This run uses the ASAP7 PDK with modified .lib files. The gates' delay, capacitance and power values were changed, so the results differ from those of the original ASAP7. The other PDK files (.lef, .gds, wire RC) are unchanged.

[config.mk]
export PLATFORM = asap7
export DESIGN_NAME = load_store_unit
export DESIGN_NICKNAME = d
export VERILOG_FILES = /design/src/rtl/load_store_unit.sv
export SDC_FILE = /design/constraint.sdc
export NUM_CORES = 1
export LEC_CHECK = 0
export BUFFER_PORTS_ARGS = -buffer_cell BUFx2_ASAP7_75t_R
export CAP_MARGIN = 0
export CORE_MARGIN = 1
export CORE_UTILIZATION = 55
export CORNER = TC
export DETAILED_ROUTE_END_ITERATION = 10
export PLACE_DENSITY_LB_ADDON = 0.25
export SETUP_SLACK_MARGIN = 5.0
export SYNTH_ARGS = -nofsm -noshare
export SYNTH_HDL_FRONTEND = slang
export SYNTH_SLANG_ARGS = --single-unit
export TC_NLDM_LIB_FILES = /design/modified/asap7sc7p5t_AO_RVT_TT_nldm_211120.lib /design/modified/asap7sc7p5t_INVBUF_RVT_TT_nldm_220122.lib /design/modified/asap7sc7p5t_OA_RVT_TT_nldm_211120.lib /design/modified/asap7sc7p5t_SIMPLE_RVT_TT_nldm_211120.lib /design/modified/asap7sc7p5t_SEQ_RVT_TT_nldm_220123.lib
[constraint.sdc]
# times in ps, capacitances in fF
create_clock -name i_clock -period 480 [get_ports i_clock]
set_input_delay 24 -clock i_clock [delete_from_list [all_inputs] [get_ports i_clock]]
set_output_delay 24 -clock i_clock [all_outputs]
set_load 0.5 [all_outputs]
[src/rtl/load_store_unit.sv]
// load_store_unit
//   Sits between the EX/MEM stage and data_memory. It turns byte-addressed
//   lb/lbu/lh/lhu/lw/sb/sh/sw requests into word-indexed memory accesses.
//   Loads select the addressed lane and then sign- or zero-extend it.
//   Sub-word stores use a read-modify-write sequence (RMW_RD then RMW_WR).
//   The unit accepts one request at a time, and only while in IDLE.
//
// Optional feature: define MISALIGN_TRAP_EN to flag misaligned half/word
//   accesses. Such a request completes in one cycle with o_resp_err=1 and
//   makes no memory access. When the macro is undefined, o_resp_err is tied 0
//   and the low address bits below the access size are ignored.
//
// Ports
//   i_clock, i_reset       clock; synchronous active-high reset
//   i_req_*, o_req_ready   request handshake (write, size, unsigned, addr, wdata)
//   o_resp_valid/_rdata/_err  one-cycle completion pulse, extended load data, misalign flag
//   o_mem_*, i_mem_rdata   data_memory port (word index; registered read data)
module load_store_unit #(
    parameter int ADDR_W = 6
) (
    input  logic        i_clock,
    input  logic        i_reset,
    input  logic        i_req_valid,
    output logic        o_req_ready,
    input  logic        i_req_write,
    input  logic [1:0]  i_req_size,
    input  logic        i_req_unsigned,
    input  logic [31:0] i_req_addr,
    input  logic [31:0] i_req_wdata,
    output logic        o_resp_valid,
    output logic [31:0] o_resp_rdata,
    output logic        o_resp_err,
    output logic        o_mem_read,
    output logic        o_mem_write,
    output logic [31:0] o_mem_address,
    output logic [31:0] o_mem_wdata,
    input  logic [31:0] i_mem_rdata
);
    typedef enum logic [2:0] {
        S_IDLE, S_LD_RD, S_LD_EXT, S_ST_WR, S_RMW_RD, S_RMW_WR
    } state_t;

    state_t              r_state;
    logic                r_write;
    logic [1:0]          r_size;
    logic                r_unsigned;
    logic [ADDR_W+1:0]   r_addr;
    logic [31:0]         r_wdata;
    logic                r_resp_valid;
    logic [31:0]         r_resp_rdata;
    logic                r_resp_err;

    logic                w_misalign;
    logic [7:0]          w_byte;
    logic [15:0]         w_half;
    logic [31:0]         w_load_data;
    logic [31:0]         w_merged;
    logic                w_unused;

    // Address bits above the word index are ignored: accesses wrap modulo memory size.
    assign w_unused = ^{i_req_addr[31:ADDR_W+2], r_write};

`ifdef MISALIGN_TRAP_EN
    assign w_misalign = ((i_req_size == 2'b01) && i_req_addr[0]) ||
                        (i_req_size[1] && (i_req_addr[1:0] != 2'b00));
`else
    assign w_misalign = 1'b0;
`endif

    // Lane extraction for loads. Lanes are little-endian.
    assign w_byte = i_mem_rdata[{r_addr[1:0], 3'b000} +: 8];
    assign w_half = r_addr[1] ? i_mem_rdata[31:16] : i_mem_rdata[15:0];

    always_comb begin
        w_load_data = i_mem_rdata;
        case (r_size)
            2'b00:   w_load_data = r_unsigned ? {24'b0, w_byte} : {{24{w_byte[7]}}, w_byte};
            2'b01:   w_load_data = r_unsigned ? {16'b0, w_half} : {{16{w_half[15]}}, w_half};
            default: w_load_data = i_mem_rdata;
        endcase
    end

    // Replace the addressed lane(s) of the old word with the store data.
    // For a half store, byte i takes wdata byte (i%2) when addr[1] selects it.
    always_comb begin
        w_merged = i_mem_rdata;
        for (int i = 0; i < 4; i++) begin
            if (r_size == 2'b00 && r_addr[1:0] == i[1:0])
                w_merged[8*i +: 8] = r_wdata[7:0];
            else if (r_size == 2'b01 && r_addr[1] == i[1])
                w_merged[8*i +: 8] = r_wdata[8*(i%2) +: 8];
        end
    end

    // Memory controls decode from state, so read and write are mutually exclusive.
    assign o_req_ready   = (r_state == S_IDLE);
    assign o_mem_read    = (r_state == S_LD_RD) || (r_state == S_RMW_RD);
    assign o_mem_write   = (r_state == S_ST_WR) || (r_state == S_RMW_WR);
    assign o_mem_address = {{(32-ADDR_W){1'b0}}, r_addr[ADDR_W+1:2]};
    assign o_mem_wdata   = (r_state == S_RMW_WR) ? w_merged : r_wdata;
    assign o_resp_valid  = r_resp_valid;
    assign o_resp_rdata  = r_resp_rdata;
`ifdef MISALIGN_TRAP_EN
    assign o_resp_err    = r_resp_err;
`else
    assign o_resp_err    = 1'b0;
`endif

    always_ff @(posedge i_clock) begin
        if (i_reset) begin
            r_state      <= S_IDLE;
            r_write      <= 1'b0;
            r_size       <= 2'b00;
            r_unsigned   <= 1'b0;
            r_addr       <= '0;
            r_wdata      <= '0;
            r_resp_valid <= 1'b0;
            r_resp_rdata <= '0;
            r_resp_err   <= 1'b0;
        end else begin
            r_resp_valid <= 1'b0;
            r_resp_rdata <= '0;
            r_resp_err   <= 1'b0;
            case (r_state)
                S_IDLE: begin
                    if (i_req_valid) begin
                        r_write    <= i_req_write;
                        r_size     <= i_req_size;
                        r_unsigned <= i_req_unsigned;
                        r_addr     <= i_req_addr[ADDR_W+1:0];
                        r_wdata    <= i_req_wdata;
                        if (w_misalign) begin
                            // Trap: complete at once and touch no memory.
                            r_resp_valid <= 1'b1;
                            r_resp_err   <= 1'b1;
                        end else if (!i_req_write)
                            r_state <= S_LD_RD;
                        else if (i_req_size[1])
                            r_state <= S_ST_WR;
                        else
                            r_state <= S_RMW_RD;
                    end
                end
                S_LD_RD:  r_state <= S_LD_EXT;
                S_LD_EXT: begin
                    r_resp_valid <= 1'b1;
                    r_resp_rdata <= w_load_data;
                    r_state      <= S_IDLE;
                end
                S_ST_WR: begin
                    r_resp_valid <= 1'b1;
                    r_state      <= S_IDLE;
                end
                S_RMW_RD: r_state <= S_RMW_WR;
                S_RMW_WR: begin
                    r_resp_valid <= 1'b1;
                    r_state      <= S_IDLE;
                end
                default:  r_state <= S_IDLE;
            endcase
        end
    end
endmodule

[asap7_excerpts/config.mk]
# From asap7/config.mk (excerpt)
# The design's config.mk overrides what is set with ?=.
export DONT_USE_CELLS          = *x1p*_ASAP7* *xp*_ASAP7*
export DONT_USE_CELLS          += SDF* ICG*
export IO_PLACER_H             ?= M4
export IO_PLACER_V             ?= M5
export PLACE_DENSITY ?= 0.60
export MIN_ROUTING_LAYER       ?= M2
export MIN_CLK_ROUTING_LAYER   ?= M4
export MAX_ROUTING_LAYER       ?= M7
[asap7_excerpts/tech.lef]
# From asap7/lef/asap7_tech_1x_201209.lef (excerpt)
LAYER M2
  TYPE ROUTING ;
  DIRECTION HORIZONTAL ;
  WIDTH 0.018 ;
  PITCH 0.045 0.036 ;
END M2
LAYER M3
  TYPE ROUTING ;
  DIRECTION VERTICAL ;
  PITCH 0.036 ;
  WIDTH 0.018 ;
END M3
LAYER M4
  TYPE ROUTING ;
  DIRECTION HORIZONTAL ;
  PITCH 0.048 ;
  WIDTH 0.024 ;
END M4
LAYER M5
  TYPE ROUTING ;
  DIRECTION VERTICAL ;
  PITCH 0.048 ;
  WIDTH 0.024 ;
END M5
LAYER M6
  TYPE ROUTING ;
  DIRECTION HORIZONTAL ;
  PITCH 0.064 ;
  WIDTH 0.032 ;
END M6
LAYER M7
  TYPE ROUTING ;
  DIRECTION VERTICAL ;
  PITCH 0.064 ;
  WIDTH 0.032 ;
  TYPE ROUTING ;
  DIRECTION VERTICAL ;
END M7
# From asap7/lef/asap7sc7p5t_28_R_1x_220121a.lef (excerpt)
SITE asap7sc7p5t
  CLASS CORE ;
  SIZE 0.054 BY 0.270 ;
END asap7sc7p5t
[asap7_excerpts/setRC.tcl]
# From asap7/setRC.tcl (excerpt)
# kohm/um and fF/um, for estimates until the routed wires are extracted.
set_layer_rc -layer M2 -resistance 4.62311E-02 -capacitance 1.84542E-01
set_layer_rc -layer M3 -resistance 3.63251E-02 -capacitance 1.53955E-01
set_layer_rc -layer M4 -resistance 2.03083E-02 -capacitance 1.89434E-01
set_layer_rc -layer M5 -resistance 1.93005E-02 -capacitance 1.71593E-01
set_layer_rc -layer M6 -resistance 1.18619E-02 -capacitance 1.76146E-01
set_layer_rc -layer M7 -resistance 1.25311E-02 -capacitance 1.47030E-01
set_wire_rc -signal -resistance 3.23151E-02 -capacitance 1.73323E-01
set_wire_rc -clock -resistance 5.13971E-02 -capacitance 1.44549E-01
[asap7_excerpts/modified/cells.lib]
/* modified .lib (not the original values) */
/* Excerpt of the modified library that the flow read. Cells: for some kinds of gate, the type with
   the most total area after synthesis (run 1). It also covers part of the worst setup path after
   synthesis (run 1). Delay tables are given for some arcs of that path, cut to the rows and columns
   near its slews and loads. Where several tables fit an arc's edges, the slowest sets its delay;
   tables that set no delay on this path are left out. The other tables are samples, cut to their
   first index points. All files have the units and conditions of the first. Other cells, attributes
   and tables are omitted. */
/* /design/modified/asap7sc7p5t_AO_RVT_TT_nldm_211120.lib (modified) */
library (asap7sc7p5t_AO_RVT_TT_nldm_211120) {
  delay_model : table_lookup;
  capacitive_load_unit (1,ff);
  leakage_power_unit : "1pW";
  time_unit : "1ps";
  voltage_unit : "1V";
  nom_voltage : 0.7;
  lu_table_template (delay_template_7x7_x1) {
    variable_1 : input_net_transition;
    variable_2 : total_output_net_capacitance;
  }
  cell (AO21x1_ASAP7_75t_R) {
    area : 0.08748;
    leakage_power () {
      value : 66.7332;
    }
    pin (Y) {
      direction : output;
      function : "(A1 * A2) + (B)";
    }
    pin (A1) {
      direction : input;
      capacitance : 0.533784;
      rise_capacitance : 0.533784;
      fall_capacitance : 0.52558;
    }
    pin (A2) {
      direction : input;
      capacitance : 0.547219;
      rise_capacitance : 0.547219;
      fall_capacitance : 0.546826;
    }
    pin (B) {
      direction : input;
      capacitance : 0.547908;
      rise_capacitance : 0.54193;
      fall_capacitance : 0.547908;
    }
  }
  cell (AO32x1_ASAP7_75t_R) {
    area : 0.11664;
    pin (Y) {
      direction : output;
      function : "(A1 * A2 * A3) + (B1 * B2)";
      timing () {
        related_pin : "B1";
        timing_sense : positive_unate;
        timing_type : combinational;
        when : "(A1 * A2 * !A3 * B2)";
        cell_fall (delay_template_7x7_x1) {
          index_1 ("20, 40, 80");
          index_2 ("0.72, 1.44");
          values ( \
            "47.396, 52.4147", \
            "56.9253, 61.9237", \
            "71.485, 76.7351" \
          );
        }
      }
    }
    pin (A1) {
      direction : input;
      capacitance : 0.482303;
      rise_capacitance : 0.478571;
      fall_capacitance : 0.482303;
    }
    pin (A2) {
      direction : input;
      capacitance : 0.400197;
      rise_capacitance : 0.400197;
      fall_capacitance : 0.396655;
    }
    pin (A3) {
      direction : input;
      capacitance : 0.446714;
      rise_capacitance : 0.446714;
      fall_capacitance : 0.442609;
    }
    pin (B1) {
      direction : input;
      capacitance : 0.425329;
      rise_capacitance : 0.425329;
      fall_capacitance : 0.425316;
    }
    pin (B2) {
      direction : input;
      capacitance : 0.385088;
      rise_capacitance : 0.385088;
      fall_capacitance : 0.379655;
    }
  }
}
/* /design/modified/asap7sc7p5t_INVBUF_RVT_TT_nldm_220122.lib (modified) */
library (asap7sc7p5t_INVBUF_RVT_TT_nldm_211120) {
  lu_table_template (delay_template_7x7_x1) {
    variable_1 : input_net_transition;
    variable_2 : total_output_net_capacitance;
  }
  power_lut_template (power_template_7x7_x1) {
    variable_1 : input_transition_time;
    variable_2 : total_output_net_capacitance;
  }
  cell (BUFx2_ASAP7_75t_R) {
    area : 0.0729;
    leakage_power () {
      value : 107.777;
    }
    pin (Y) {
      direction : output;
      function : "A";
      internal_power () {
        related_pin : "A";
        rise_power (power_template_7x7_x1) {
          index_1 ("5, 10, 20");
          index_2 ("1.44, 2.88, 5.76");
          values ( \
            "0.180745, 0.189388, 0.197193", \
            "0.176954, 0.18488, 0.193719", \
            "0.169063, 0.174123, 0.179798" \
          );
        }
      }
    }
    pin (A) {
      direction : input;
      capacitance : 0.45948;
      rise_capacitance : 0.45948;
      fall_capacitance : 0.459438;
    }
  }
  cell (BUFx3_ASAP7_75t_R) {
    area : 0.08748;
    pin (Y) {
      direction : output;
      function : "A";
      timing () {
        related_pin : "A";
        timing_sense : positive_unate;
        timing_type : combinational;
        cell_fall (delay_template_7x7_x1) {
          index_1 ("10, 20, 40, 80");
          index_2 ("1.44, 2.88, 5.76");
          values ( \
            "15.3996, 17.2758, 20.4318", \
            "18.4989, 20.3586, 23.4972", \
            "23.712, 25.6684, 28.911", \
            "30.9137, 33.0184, 36.4502" \
          );
        }
      }
    }
    pin (A) {
      direction : input;
      capacitance : 0.541447;
      rise_capacitance : 0.541447;
      fall_capacitance : 0.541427;
    }
  }
  cell (INVx1_ASAP7_75t_R) {
    area : 0.04374;
    leakage_power () {
      value : 50.6472;
    }
    pin (Y) {
      direction : output;
      function : "!A";
    }
    pin (A) {
      direction : input;
      capacitance : 0.446348;
      rise_capacitance : 0.446348;
      fall_capacitance : 0.446146;
    }
  }
  cell (INVx2_ASAP7_75t_R) {
    area : 0.05832;
    pin (Y) {
      direction : output;
      function : "!A";
      timing () {
        related_pin : "A";
        timing_sense : negative_unate;
        timing_type : combinational;
        cell_fall (delay_template_7x7_x1) {
          index_1 ("40, 80");
          index_2 ("1.44, 2.88");
          values ( \
            "16.1277, 22.1116", \
            "21.0424, 29.3198" \
          );
        }
      }
    }
    pin (A) {
      direction : input;
      capacitance : 0.858823;
      rise_capacitance : 0.858823;
      fall_capacitance : 0.857959;
    }
  }
}
/* /design/modified/asap7sc7p5t_OA_RVT_TT_nldm_211120.lib (modified) */
library (asap7sc7p5t_OA_RVT_TT_nldm_211120) {
  lu_table_template (delay_template_7x7_x1) {
    variable_1 : input_net_transition;
    variable_2 : total_output_net_capacitance;
  }
  power_lut_template (power_template_7x7_x1) {
    variable_1 : input_transition_time;
    variable_2 : total_output_net_capacitance;
  }
  cell (OA31x2_ASAP7_75t_R) {
    area : 0.2187;
    leakage_power () {
      value : 145.253;
    }
    pin (Y) {
      direction : output;
      function : "(A1 * B1) + (A2 * B1) + (A3 * B1)";
      timing () {
        related_pin : "A1";
        timing_sense : positive_unate;
        timing_type : combinational;
        cell_rise (delay_template_7x7_x1) {
          index_1 ("5, 10, 20");
          index_2 ("1.44, 2.88");
          values ( \
            "40.463, 46.324", \
            "42.5491, 48.399", \
            "47.0284, 52.8848" \
          );
        }
      }
      internal_power () {
        related_pin : "B1";
        when : "(!A1 * !A2 * A3)";
        rise_power (power_template_7x7_x1) {
          index_1 ("5, 10, 20");
          index_2 ("1.44, 2.88, 5.76");
          values ( \
            "0.171926, 0.178345, 0.186453", \
            "0.169517, 0.176106, 0.184157", \
            "0.165134, 0.170577, 0.177842" \
          );
        }
      }
    }
    pin (A1) {
      direction : input;
      capacitance : 0.678952;
      rise_capacitance : 0.666484;
      fall_capacitance : 0.678952;
    }
    pin (A2) {
      direction : input;
      capacitance : 0.682464;
      rise_capacitance : 0.671244;
      fall_capacitance : 0.682464;
    }
    pin (A3) {
      direction : input;
      capacitance : 0.819003;
      rise_capacitance : 0.819003;
      fall_capacitance : 0.817871;
    }
    pin (B1) {
      direction : input;
      capacitance : 0.386386;
      rise_capacitance : 0.386386;
      fall_capacitance : 0.380418;
    }
  }
}
/* /design/modified/asap7sc7p5t_SIMPLE_RVT_TT_nldm_211120.lib (modified) */
library (asap7sc7p5t_SIMPLE_RVT_TT_nldm_211120) {
  lu_table_template (delay_template_7x7_x1) {
    variable_1 : input_net_transition;
    variable_2 : total_output_net_capacitance;
  }
  cell (AND2x2_ASAP7_75t_R) {
    area : 0.08748;
    leakage_power () {
      value : 106.348;
    }
    pin (Y) {
      direction : output;
      function : "(A * B)";
      timing () {
        related_pin : "A";
        timing_sense : positive_unate;
        timing_type : combinational;
        cell_rise (delay_template_7x7_x1) {
          index_1 ("5, 10, 20");
          index_2 ("1.44, 2.88, 5.76");
          values ( \
            "27.4702, 32.5357, 41.3365", \
            "29.1826, 34.2328, 43.0675", \
            "32.4461, 37.4877, 46.2998" \
          );
        }
      }
    }
    pin (A) {
      direction : input;
      capacitance : 0.483326;
      rise_capacitance : 0.483326;
      fall_capacitance : 0.470103;
    }
    pin (B) {
      direction : input;
      capacitance : 0.526322;
      rise_capacitance : 0.526025;
      fall_capacitance : 0.526322;
    }
  }
  cell (NAND2x1_ASAP7_75t_R) {
    area : 0.08748;
    leakage_power () {
      value : 69.339;
    }
    pin (Y) {
      direction : output;
      function : "(!A) + (!B)";
      timing () {
        related_pin : "A";
        timing_sense : negative_unate;
        timing_type : combinational;
        cell_rise (delay_template_7x7_x1) {
          index_1 ("5, 10, 20");
          index_2 ("0.72, 1.44");
          values ( \
            "10.6884, 13.7415", \
            "12.4553, 15.6086", \
            "16.2232, 19.3171" \
          );
        }
      }
    }
    pin (A) {
      direction : input;
      capacitance : 0.950576;
      rise_capacitance : 0.950576;
      fall_capacitance : 0.915812;
    }
    pin (B) {
      direction : input;
      capacitance : 0.950718;
      rise_capacitance : 0.949289;
      fall_capacitance : 0.950718;
    }
  }
  cell (NOR3x1_ASAP7_75t_R) {
    area : 0.16038;
    leakage_power () {
      value : 50.5904;
    }
    pin (Y) {
      direction : output;
      function : "(!A * !B * !C)";
      timing () {
        related_pin : "A";
        timing_sense : negative_unate;
        timing_type : combinational;
        cell_rise (delay_template_7x7_x1) {
          index_1 ("5, 10, 20");
          index_2 ("0.72, 1.44");
          values ( \
            "8.70518, 11.5435", \
            "9.98459, 12.9017", \
            "12.2616, 15.6162" \
          );
        }
      }
    }
    pin (A) {
      direction : input;
      capacitance : 1.19741;
      rise_capacitance : 1.19741;
      fall_capacitance : 1.19461;
    }
    pin (B) {
      direction : input;
      capacitance : 1.16317;
      rise_capacitance : 1.11654;
      fall_capacitance : 1.16317;
    }
    pin (C) {
      direction : input;
      capacitance : 1.12403;
      rise_capacitance : 1.07248;
      fall_capacitance : 1.12403;
    }
  }
  cell (OR3x1_ASAP7_75t_R) {
    area : 0.08748;
    pin (Y) {
      direction : output;
      function : "(A) + (B) + (C)";
      timing () {
        related_pin : "B";
        timing_sense : positive_unate;
        timing_type : combinational;
        cell_fall (delay_template_7x7_x1) {
          index_1 ("10, 20");
          index_2 ("2.88, 5.76");
          values ( \
            "41.9034, 53.2256", \
            "44.5364, 55.8603" \
          );
        }
      }
    }
    pin (A) {
      direction : input;
      capacitance : 0.496868;
      rise_capacitance : 0.496868;
      fall_capacitance : 0.495106;
    }
    pin (B) {
      direction : input;
      capacitance : 0.464572;
      rise_capacitance : 0.455064;
      fall_capacitance : 0.464572;
    }
    pin (C) {
      direction : input;
      capacitance : 0.464812;
      rise_capacitance : 0.454417;
      fall_capacitance : 0.464812;
    }
  }
  cell (OR4x1_ASAP7_75t_R) {
    area : 0.10206;
    leakage_power () {
      value : 47.0783;
    }
    pin (Y) {
      direction : output;
      function : "(A) + (B) + (C) + (D)";
    }
    pin (A) {
      direction : input;
      capacitance : 0.500787;
      rise_capacitance : 0.500787;
      fall_capacitance : 0.497698;
    }
    pin (B) {
      direction : input;
      capacitance : 0.463558;
      rise_capacitance : 0.454502;
      fall_capacitance : 0.463558;
    }
    pin (C) {
      direction : input;
      capacitance : 0.460133;
      rise_capacitance : 0.451104;
      fall_capacitance : 0.460133;
    }
    pin (D) {
      direction : input;
      capacitance : 0.476475;
      rise_capacitance : 0.466025;
      fall_capacitance : 0.476475;
    }
  }
  cell (TIELOx1_ASAP7_75t_R) {
    area : 0.04374;
    leakage_power () {
      value : 0.993354;
    }
    pin (L) {
      direction : output;
      function : "0";
    }
  }
  cell (XOR2x2_ASAP7_75t_R) {
    area : 0.16038;
    leakage_power () {
      value : 217.758;
    }
    pin (Y) {
      direction : output;
      function : "(A * !B) + (!A * B)";
      timing () {
        related_pin : "A";
        timing_sense : positive_unate;
        timing_type : combinational;
        when : "!B";
        cell_rise (delay_template_7x7_x1) {
          index_1 ("5, 10, 20");
          index_2 ("1.44, 2.88");
          values ( \
            "28.2207, 33.0068", \
            "29.6986, 34.4814", \
            "32.4388, 37.1994" \
          );
        }
      }
    }
    pin (A) {
      direction : input;
      capacitance : 1.00371;
      rise_capacitance : 0.91467;
      fall_capacitance : 1.00371;
    }
    pin (B) {
      direction : input;
      capacitance : 1.05951;
      rise_capacitance : 1.05951;
      fall_capacitance : 1.05113;
    }
  }
}
/* /design/modified/asap7sc7p5t_SEQ_RVT_TT_nldm_220123.lib (modified) */
library (asap7sc7p5t_SEQ_RVT_TT_nldm_220123) {
  lu_table_template (delay_template_7x7) {
    variable_1 : input_net_transition;
    variable_2 : total_output_net_capacitance;
  }
  power_lut_template (passive_power_template_7x1) {
    variable_1 : input_transition_time;
  }
  cell (DFFHQNx1_ASAP7_75t_R) {
    area : 0.2916;
    leakage_power () {
      value : 128.653;
    }
    pin (QN) {
      direction : output;
      function : "IQN";
      timing () {
        related_pin : "CLK";
        timing_sense : non_unate;
        timing_type : rising_edge;
        cell_rise (delay_template_7x7) {
          index_1 ("5, 10, 20");
          index_2 ("2.88, 5.76");
          values ( \
            "69.2461, 84.6829", \
            "71.2562, 86.691", \
            "75.0365, 90.4725" \
          );
        }
      }
    }
    pin (CLK) {
      direction : input;
      capacitance : 0.370294;
      rise_capacitance : 0.370084;
      fall_capacitance : 0.370294;
      internal_power () {
        when : "(!D * !QN)";
        fall_power (passive_power_template_7x1) {
          index_1 ("5, 10, 20");
          values ( \
            "0.338564, 0.336539, 0.333059" \
          );
        }
      }
    }
    pin (D) {
      direction : input;
      capacitance : 0.435881;
      rise_capacitance : 0.435881;
      fall_capacitance : 0.433451;
    }
    ff (IQN,IQNN) {
      clocked_on : "CLK";
      next_state : "!D";
    }
  }
}
The following results are with the modified .lib, not the original.
# ---- After elaboration in Yosys (flattened, before gate mapping)
# Index checks and enable logic that the tools add are counted.
dict set report totals {
  register_bits 79
  latchBits 0
  ramBits 0
  mem_bits_ro 0
  out_inout_bits 101
  word_cells 52
  memories 0
}
dict set report classes {
  add_sub_neg 0
  n_mul 0
  div_mod_pow 0
  magnitude_cmp 0
  n_eq_ne 10
  n_shift 1
  n_mux 18
  bitwise_logic 2
  reduce_logical 14
}
# op count
set ops {}
lappend ops {{two-way mux 32 bit} 3}
lappend ops {{two-way mux 8 bit} 8}
lappend ops {{one-hot mux 32 bit (2 select lines)} 1}
lappend ops {{variable part select 32 x 6 -> 8 bit} 1}
lappend ops {{two-way mux 16 bit} 1}
lappend ops {{two-way mux 3 bit} 3}
lappend ops {{one-hot mux 3 bit (3 select lines)} 1}
lappend ops {{equality test 3 x 2 -> 1 bit (second input constant)} 2}
lappend ops {{equality test 3 bit (second input constant)} 2}
lappend ops {{logical AND 1 bit} 6}
lappend ops {{equality test 2 x 1 -> 1 bit (second input constant)} 2}
lappend ops {{equality test 2 bit (second input constant)} 2}
lappend ops {{zero test 2 bit} 2}
lappend ops {{equality test 3 x 1 -> 1 bit (second input constant)} 1}
lappend ops {{zero test 3 bit} 1}
lappend ops {{OR reduction 3 bit} 1}
lappend ops {{logical OR 1 bit} 2}
lappend ops {{!= test 2 bit (second input constant)} 1}
lappend ops {{inverter 1 bit} 2}
lappend ops {{AND reduction 2 bit} 1}
lappend ops {{OR reduction 2 bit} 1}
lappend ops {{two-way mux 1 bit} 1}

# ---- Logic depth before layout (Yosys ltp)
# Gate-level depths: netlist (run 1).
dict set report depth {
  ltp_word 5
  ltp_mapped 8
}

# ---- Worst setup path before layout (run 1)
# OpenSTA, ideal clock, no wires.
dict set report synth_path {
  kind {register to output}
  start {reg r_addr[1]}
  end {out o_mem_wdata[10]}
  arrival_time_ps 273.8
  required_time_ps 456.0
  setup_slack_ps 182.2
  stages_incl_launch_ff 7
  n_path_buf 2
  cell_sequence {DFFHQNx1 -> INVx2 -> BUFx3 -> OR3x1 -> AO32x1 -> AO32x1 -> BUFx3}
}
dict set report synth_via {
  elab_chain_len 5
  elab_cells_between_ends 7
  cone_classes {eq/ne: 1; mux: 3; bitwise: 1; reduce/logical: 2}
}
# element line_no
set synth_rtl {}
lappend synth_rtl {{start: declaration} 47} ;# logic [ADDR_W+1:0] r_addr;
lappend synth_rtl {{start signal: assignment} 130} ;# r_addr <= i_req_addr[ADDR_W+1:0];
lappend synth_rtl {{inverter 1 bit} 90} ;# else if (r_size == 2'b01 && r_addr[1] == i[1])
lappend synth_rtl {{logical AND 1 bit} 90}
lappend synth_rtl {{two-way mux 8 bit} 90}
lappend synth_rtl {{two-way mux 8 bit *} 88} ;# if (r_size == 2'b00 && r_addr[1:0] == i[1:0])
lappend synth_rtl {{two-way mux 32 bit *} 100} ;# assign o_mem_wdata = (r_state == S_RMW_WR) ? w_merged : r_wdata;
lappend synth_rtl {{end: declaration} 36} ;# output logic [31:0] o_mem_wdata,
# Every way passes the cells marked *; elsewhere a longest branch is shown, timed or not.

# ---- Worst setup path in the final report (run 1)
dict set report layout_path {
  start {reg r_addr[1]}
  end {out o_mem_wdata[16]}
}
dict set report layout_via {
  elab_chain_len 4
  elab_cells_between_ends 6
  cone_classes {eq/ne: 1; mux: 3; reduce/logical: 2}
}
# element line_no
set layout_rtl {}
lappend layout_rtl {{equality test 2 bit or logical AND 1 bit (tied branches)} {88, 90}}
lappend layout_rtl {{logical AND 1 bit or two-way mux 8 bit (tied branches)} {88, 90}}
lappend layout_rtl {{two-way mux 8 bit *} 88}
lappend layout_rtl {{two-way mux 32 bit *} 100}
# Marked as above.

# ---- Use of the excerpt's cells after synthesis (run 1)
# cell_type count area_um2
set synth_cell_usage {}
lappend synth_cell_usage {DFFHQNx1 79 23.036}
lappend synth_cell_usage {BUFx2 111 8.092}
lappend synth_cell_usage {OA31x2 24 5.249}
lappend synth_cell_usage {AND2x2 47 4.112}
lappend synth_cell_usage {AO21x1 40 3.499}
lappend synth_cell_usage {INVx1 69 3.018}
lappend synth_cell_usage {AO32x1 23 2.683}
lappend synth_cell_usage {NAND2x1 27 2.362}
lappend synth_cell_usage {BUFx3 12 1.050}
lappend synth_cell_usage {OR4x1 8 0.816}
lappend synth_cell_usage {OR3x1 4 0.350}
lappend synth_cell_usage {INVx2 3 0.175}
lappend synth_cell_usage {NOR3x1 1 0.160}
lappend synth_cell_usage {XOR2x2 1 0.160}
lappend synth_cell_usage {TIELOx1 1 0.044}
lappend synth_cell_usage {{types not in the excerpt (19)} 141 16.621}
lappend synth_cell_usage {total 591 71.427}

# ---- Worst setup path after synthesis (run 1), arc by arc
# OpenSTA, ideal clock, no wires.
dict set report synth_path_start {
  kind {register to output}
  launch_clock_arrival_ps 0.0
}
# cell_type pins edges input_slew_ps output_load_fF cell_delay_ps
set synth_path_arcs {}
lappend synth_path_arcs {DFFHQNx1 {CLK to QN} {rise to rise} 0.0 3.38 69.9}
lappend synth_path_arcs {INVx2 {A to Y} {rise to fall} 47.8 2.35 21.2}
lappend synth_path_arcs {BUFx3 {A to Y} {fall to fall} 23.5 5.33 24.0}
lappend synth_path_arcs {OR3x1 {B to Y} {fall to fall} 14.1 3.40 45.0}
lappend synth_path_arcs {AO32x1 {B1 to Y} {fall to fall} 32.4 0.44 51.4}
lappend synth_path_arcs {AO32x1 {A3 to Y} {fall to fall} 15.1 0.54 46.4}
lappend synth_path_arcs {BUFx3 {A to Y} {fall to fall} 16.0 0.50 16.0}
dict set report synth_path_end {
  arrival_time_ps 273.8
  required_time_ps 456.0
  setup_slack_ps 182.2
}

The following results are with the modified .lib, not the original.
==> results of run 1 <==
==> sequential cells by signal, indices dropped and copies added (netlist names) <==
name and cells:
o_resp_rdata 32, o_resp_valid 1, r_addr 8, r_size 2, r_state 3, r_unsigned 1
r_wdata 32
==> power by group <==
part | internal [mW] | switching [mW] | leakage [nW]
clock | 0.0773 | 0.0582 | 2.23
sequential | 0.126 | 0.00787 | 9.88
combinational | 0.0658 | 0.0628 | 35.8
total | 0.269 | 0.129 | 48.0
==> layout by cell type (no fill, tap or decap), types with 24 or more instances in the layout <==
| cell type | synthesis | routed |
|---|---|---|
| NAND2x1_ASAP7_75t_R | 27 | 27 |
| OA211x2_ASAP7_75t_R | 44 | 44 |
| DFFHQNx1_ASAP7_75t_R | 79 | 79 |
| OA31x2_ASAP7_75t_R | 24 | 24 |
| TIELOx1_ASAP7_75t_R | 1 | 27 |
| AO21x1_ASAP7_75t_R | 40 | 40 |
| BUFx2_ASAP7_75t_R | 111 | 152 |
| AND2x2_ASAP7_75t_R | 47 | 47 |
| INVx1_ASAP7_75t_R | 69 | 69 |
| OA21x2_ASAP7_75t_R | 37 | 37 |
==> per-layer routing <==
layer	track usage	up-vias	share of wire
M1	-	2088	-
M2	0.249	2758	0.36
M3	0.208	466	0.45
M4	0.0432	110	0.14
M5	0.0442	0	0.053
M6	0	0	0
M7	0	-	0
==> layout make-up <==
cell class                 instances  area [um^2]  share of cell area
clock buffer                      13         1.82              0.0231
clock inverter                     3        0.262             0.00332
inverter                          72         3.19              0.0404
multi-input combinational        311         35.3               0.447
sequential                        79         23.0               0.292
tap                               82         2.39              0.0303
tie                               27         1.18              0.0150
timing repair buffer             160         11.8               0.149
==> path summary, 6_finish.rpt <==
path                               startpoint          endpoint  cells past startpoint
worst max-delay path                r_addr[1]   o_mem_wdata[16]                      6
worst min register to register    r_wdata[30]       r_wdata[30]                      2
worst max register to register      r_addr[1]  o_resp_rdata[25]                      5
worst min-delay path            i_req_size[1]        r_state[2]                      3
==> critical path, cell delays in order (launching register included) <==
cell	delay, ps
DFFHQNx1_ASAP7_75t_R	58
BUFx3_ASAP7_75t_R	32
INVx2_ASAP7_75t_R	51
OA211x2_ASAP7_75t_R	112
AND2x2_ASAP7_75t_R	49
OA31x2_ASAP7_75t_R	36
BUFx2_ASAP7_75t_R	18
==> cell families (layout without fill, tap and decap cells) <==
| logic type | after synthesis | after routing | share of synthesized area |
|---|---|---|---|
| buffers and inverters | 200 | 248 | 0.183 |
| AO/OA/AOI/OAI | 197 | 197 | 0.343 |
| AND/OR/NAND/NOR | 113 | 113 | 0.149 |
| flip-flops | 79 | 79 | 0.323 |
| other | 1 | 27 | 0.000612 |
| XOR/XNOR | 1 | 1 | 0.00225 |
==> impl_summary.log, run 1 <==
INFO  metric syn_area_per_cell = 0.121 um^2
INFO  metric post_cts_resize_count = 0
INFO  metric remaining_routing_drc_violations = 0
INFO  metric global_route_total_overflow = 0
INFO  metric final.setup.worst_slack = 42.9 ps
INFO  metric placement.setup.worst_slack = 106 ps
INFO  metric grt_use_total = 0.111
INFO  metric syn_inst = 591
INFO  metric timing.final.crit_period = 437 ps
INFO  metric fin_area = 79.0 um^2
INFO  metric htree_levels = 3
INFO  metric skew = 3.39 ps
INFO  metric routed_wire_length_per_instance = 2.20 um
INFO  metric crit_required = 456 ps
INFO  metric std_cell_rows = 41
INFO  metric place_inst = 731
INFO  metric dpl-instance-area = 76.9 um^2
INFO  metric tritoncts = built
INFO  metric drv.max_cap_violation_count = 0
INFO  metric clock_tree.root_cell = BUFx4_ASAP7_75t_R
INFO  metric viasPerCell = 7.26
INFO  metric port_buffers = 152
INFO  metric detailed_place_hpwl = 1270 um
INFO  metric initialDrtViolationCount = 226
INFO  metric worst_ep_arrival_time = 413 ps
INFO  metric worstHoldPathType = in -> reg
INFO  metric fmax = 2290 MHz
INFO  metric peakVddDrop = 0.00161 V
INFO  metric final-hold-violation-count = 0
INFO  metric post_cts_setup_bufs = 0
INFO  metric post_synth_main_area_contributors = DFFHQNx1_ASAP7_75t_R, BUFx2_ASAP7_75t_R, OA31x2_ASAP7_75t_R
INFO  metric synth_async_sr_flop_share = 0
INFO  metric clk_pin_slew = 19 ps
INFO  metric finalMaxSlewViolations = 0
INFO  metric m3_routed_length = 742 um
INFO  metric gp_routability_congestion = 0.590
INFO  metric synthMostInstantiatedCell = BUFx2_ASAP7_75t_R
INFO  metric slew_headroom = 0.260
INFO  metric core_region_area = 126 um^2
INFO  metric finalWirelength = 1640 um
INFO  metric syn_to_final_growth = 10.5%
INFO  metric tightestPinTransition = 237 ps
INFO  metric detailedRoute.firstPassIterationCount = 4
INFO  metric ctsLongestPathBuffers = 2
INFO  metric ratio_of_total_power_to_cell_area = 5040 nW/um^2
INFO  metric post_cts_hold_buffer_count = 0
INFO  metric path_max_fanout = 23
INFO  metric post_synth_most_frequent_cells = BUFx2_ASAP7_75t_R, DFFHQNx1_ASAP7_75t_R, INVx1_ASAP7_75t_R
INFO  metric tns = 0 ps
INFO  metric grt_pass1_vias = 4,970
INFO  metric outcome = complete, no violations
INFO  metric postLayoutCoreUtil = 0.629
INFO  metric startpoint_type = flop
INFO  metric ff2ff_setup_slack = 106 ps
INFO  metric nets = 763
INFO  metric grt_setup_unrepaired = no
INFO  metric clock-sinks = 79
INFO  metric worstSkewPairLatency = 52 ps
INFO  metric initial_utilization = 0.569
INFO  metric final.period_utilization = 0.911
INFO  metric setup_viol = 0
INFO  metric cp-end-kind = primary output
INFO  metric via_count = 5,422
INFO  metric postSynth.topFlopCell = DFFHQNx1_ASAP7_75t_R
INFO  metric grt_first_pass_wirelength = 2510 um
INFO  metric wl_m4 = 229 um
INFO  metric yosysWarnings = 1
INFO  metric fin_cells = 747
INFO  metric netlist.area_leader.share = 0.323
INFO  metric setup.worst_path.class = reg -> out
INFO  metric synth.ff_latch_count = 79
INFO  metric area_of_the_die = 179 um^2
INFO  metric cts_made_buffers = 9
INFO  metric die_x = 13.4 um
INFO  metric leakage = 48.0 nW
INFO  metric n_antenna_cell = 0
INFO  metric power.total = 0.398 mW
INFO  metric synth_top_cell_by_area = DFFHQNx1_ASAP7_75t_R
INFO  metric ant_nets = 0
INFO  metric grt_start_max_net_pins = 62
INFO  metric count_of_filler_cells_inserted_in_the_layout = 697
INFO  metric synthesis.area = 71.4 um^2
INFO  metric drive_gt1_frac = 0.516
INFO  metric seq_area_frac_synth = 0.323
INFO  metric m2_length = 584 um
INFO  metric design.portCount = 204
INFO  metric ys_types = 34
INFO  metric floorplan_die_height = 13.4 um
INFO  metric hold_slack = 8.76 ps
Power figures use the tool's default switching activity.
==> run 2: changes to the inputs <==
- ABC_AREA: unset -> 1
The following results are with the modified .lib, not the original.
==> impl_summary.log, run 2 <==
INFO  metric peakVddDrop = 0.00191 V (+18%)
INFO  metric synthesis.area = 73.5 um^2 (+2.8%)
INFO  metric r2r_end = o_resp_rdata[19]
INFO  metric grt_first_pass_wirelength = 2390 um (-4.9%)
INFO  metric nets = 884 (+16%)
INFO  metric final.period_utilization = 0.911 (about the same)
INFO  metric ant_nets = 0 (unchanged)
INFO  metric grt_pass1_vias = 5,183 (+4.3%)
INFO  metric initial_utilization = 0.563 (-0.00583)
INFO  metric startpoint_type = flop
INFO  metric cp_num_buf_inv = 3 (unchanged)
INFO  metric core_region_area = 130 um^2 (+3.9%)
INFO  metric wl_m4 = 169 um (-26%)
INFO  metric setup_viol = 0 (unchanged)
INFO  metric synthMostInstantiatedCell = NOR2x1_ASAP7_75t_R
INFO  metric timing.final.crit_period = 437 ps (+0.217 ps)
INFO  metric global_route_total_overflow = 0 (unchanged)
INFO  metric floorplan_die_height = 13.6 um (+1.2%)
INFO  metric syn_to_final_growth = 20.0%
INFO  metric ys_types = 30 (-12%)
INFO  metric slowest_delay = 111 ps (about the same)
INFO  metric worst_ep_arrival_time = 413 ps (about the same)
INFO  metric port_buffers = 152 (unchanged)
INFO  metric area_of_the_die = 184 um^2 (+2.4%)
INFO  metric fmax = 2290 MHz (about the same)
INFO  metric count_of_filler_cells_inserted_in_the_layout = 732 (+5.0%)
INFO  metric skew = 3.31 ps (-0.0789 ps)
INFO  metric worst_hold_startpoint = i_mem_rdata[9]
INFO  metric tightestPinTransition = 163 ps (-73.7 ps)
INFO  metric viasPerCell = 6.11 (-16%)
INFO  metric post_synth_most_frequent_cells = NOR2x1_ASAP7_75t_R, DFFHQNx1_ASAP7_75t_R, INVx1_ASAP7_75t_R
INFO  metric yosysWarnings = 1 (unchanged)
INFO  metric n_antenna_cell = 0 (unchanged)
INFO  metric synth_top_cell_by_area = DFFHQNx1_ASAP7_75t_R
INFO  metric worst-r2r-cell-count = 9 (+4)
INFO  metric grt_setup_unrepaired = no
INFO  metric detailed_place_hpwl = 1220 um (-4.1%)
INFO  metric syn_area_per_cell = 0.120 um^2 (-0.69%)
INFO  metric grt_start_max_net_pins = 59 (-4.8%)
INFO  metric initialDrtViolationCount = 82 (-64%)
INFO  metric final-hold-violation-count = 0 (unchanged)
INFO  metric cp-end-kind = primary output
INFO  metric postLayoutCoreUtil = 0.676 (+0.0468)
INFO  metric tritoncts = built
INFO  metric final_cell_mix = BUFx2_ASAP7_75t_R, NOR2x1_ASAP7_75t_R, DFFHQNx1_ASAP7_75t_R
INFO  metric hold-path-endpoint = o_resp_rdata[9]
INFO  metric route.top_layer_used = M5
INFO  metric post_cts_resize_count = 0 (unchanged)
INFO  metric m3_routed_length = 687 um (-7.4%)
INFO  metric final_common_cell = BUFx2_ASAP7_75t_R
INFO  metric cp_top_family = flip-flops
INFO  metric path_max_fanout = 16 (-30%)
INFO  metric remaining_routing_drc_violations = 0 (unchanged)
INFO  metric worstSkewPairLatency = 51 ps (about the same)
INFO  metric via_count = 5,315 (-2.0%)
INFO  metric hold_depth = 3 (unchanged)
INFO  metric leakage = 50.9 nW (+6.1%)
INFO  metric seq_area_frac_synth = 0.314 (-0.00890)
INFO  metric drive_gt1_frac = 0.406 (-0.110)
INFO  metric clk_pin_slew = 19 ps (about the same)
INFO  metric gp_routability_congestion = 0.564 (-4.3%)
INFO  metric path_common_cell = NOR2x1_ASAP7_75t_R
INFO  metric setup.worst_path.class = reg -> out
INFO  metric detailedRoute.firstPassIterationCount = 4 (unchanged)
INFO  metric drv.max_cap_violation_count = 0 (unchanged)
INFO  metric netlist.area_leader.share = 0.314 (-0.00890)
INFO  metric post_synth_main_area_contributors = DFFHQNx1_ASAP7_75t_R, NOR2x1_ASAP7_75t_R, AOI21x1_ASAP7_75t_R
INFO  metric postSynth.topFlopCell = DFFHQNx1_ASAP7_75t_R
INFO  metric slew_headroom = 0.490 (+0.230)
INFO  metric die_x = 13.6 um (+1.2%)
INFO  metric routed_wire_length_per_instance = 1.74 um (-21%)
INFO  metric syn_inst = 612 (+3.6%)
INFO  metric std_cell_rows = 42 (+2.4%)
INFO  metric outcome = complete, no violations
INFO  metric finalMaxSlewViolations = 0 (unchanged)
INFO  metric cp_cell_instances = INVx4 > NAND2x2 > INVx3 > AO21x1 > NOR2x1 > NOR2x1 > NOR2x1 > BUFx2
INFO  metric clock-sinks = 79 (unchanged)
INFO  metric tns = 0 ps (unchanged)
INFO  metric design.portCount = 204 (unchanged)
INFO  metric synth_async_sr_flop_share = 0 (unchanged)
INFO  metric timing.rr.start = r_addr[1]
INFO  metric synth.ff_latch_count = 79 (unchanged)
INFO  metric ctsLongestPathBuffers = 2 (unchanged)
INFO  metric ff2ff_setup_slack = 78 ps (-28 ps)
INFO  metric ratio_of_total_power_to_cell_area = 5220 nW/um^2 (+3.6%)
INFO  metric finalWirelength = 1520 um (-7.7%)
INFO  metric cts_made_buffers = 9 (unchanged)
INFO  metric grt_use_total = 0.102 (-0.00850)
INFO  metric crit_required = 456 ps (about the same)
INFO  metric worstHoldPathType = in -> reg
INFO  metric htree_levels = 3 (unchanged)
INFO  metric clock_tree.root_cell = BUFx4_ASAP7_75t_R
INFO  metric critical_path.slowest_cell = DFFHQNx1_ASAP7_75t_R
INFO  metric m2_length = 557 um (-4.6%)
[run 2: kinds of logic (layout without fill, tap and decap cells)]
group,Yosys count,count (layout),synth area share
other,1,27,0.000595
flip-flops,79,79,0.314
AND/OR/NAND/NOR,188,188,0.254
buffers and inverters,159,307,0.140
AO/OA/AOI/OAI,185,185,0.293
[run 2: worst min-delay path, delay by kind of cell]
kind | cells | cell delay, ps
buf+inv | 1 | 14
compound gates | 2 | 28
[run 2: timing repair]
action / CTS / global route
hold buffers: 36 / 10
hold endpoints to repair: 36 / 10
setup buffers: 0 / 0
[run 2: layout make-up]
type | instances | area (um^2) | share of cell area
Sequential cell | 79 | 23.0 | 0.261
Clock buffer | 13 | 1.97 | 0.0223
Clock inverter | 3 | 0.219 | 0.00248
Timing Repair Buffer | 206 | 15.1 | 0.172
Multi-Input combinational cell | 373 | 40.1 | 0.455
Tie cell | 27 | 1.18 | 0.0134
Inverter | 85 | 4.02 | 0.0457
Tap cell | 84 | 2.45 | 0.0278
[run 2: layer usage]
layer  vias to the layer above  track usage
M2                        2670        0.224
M4                         109       0.0411
M6                           0            0
M3                         328        0.195
M5                           0       0.0420
M7                           -            0
M1                        2208            -
[run 2: worst max path at each step]
stage / start / endpoint / depth (start not counted)
3_3_place_gp: r_size[1] / o_resp_rdata[21] / 11
3_5_place_dp: r_size[1] / o_resp_rdata[19] / 11
4_1_cts: r_addr[1] / o_mem_wdata[26] / 8
2_1_floorplan: r_size[1] / o_resp_rdata[24] / 11
5_1_grt: r_addr[1] / o_mem_wdata[26] / 8
6_report: r_addr[1] / o_mem_wdata[26] / 8
[run 2: power by group]
part	switching (mW)	internal [mW]	total, mW
combinational	0.100	0.0724	0.173
clock	0.0577	0.0843	0.142
sequential	0.0162	0.129	0.146
total	0.174	0.286	0.460
[run 2: through the flow]
stage | std cells | hold slack, ps | cell area, um^2 | setup WS [ps] | power [mW]
2_1_floorplan | 638 | 31.6 | 74.6 | 208 | 0.287
3_3_place_gp | 808 | 52.9 | 82.6 | 81.3 | 0.314
3_5_place_dp | 808 | 53.7 | 82.6 | 75.7 | 0.316
4_1_cts | 860 | 0.00352 | 87.4 | 43.4 | 0.461
5_1_grt | 870 | 0.113 | 88.1 | 29.9 | 0.478
6_report | 870 | 0.817 | 88.1 | 42.7 | 0.460
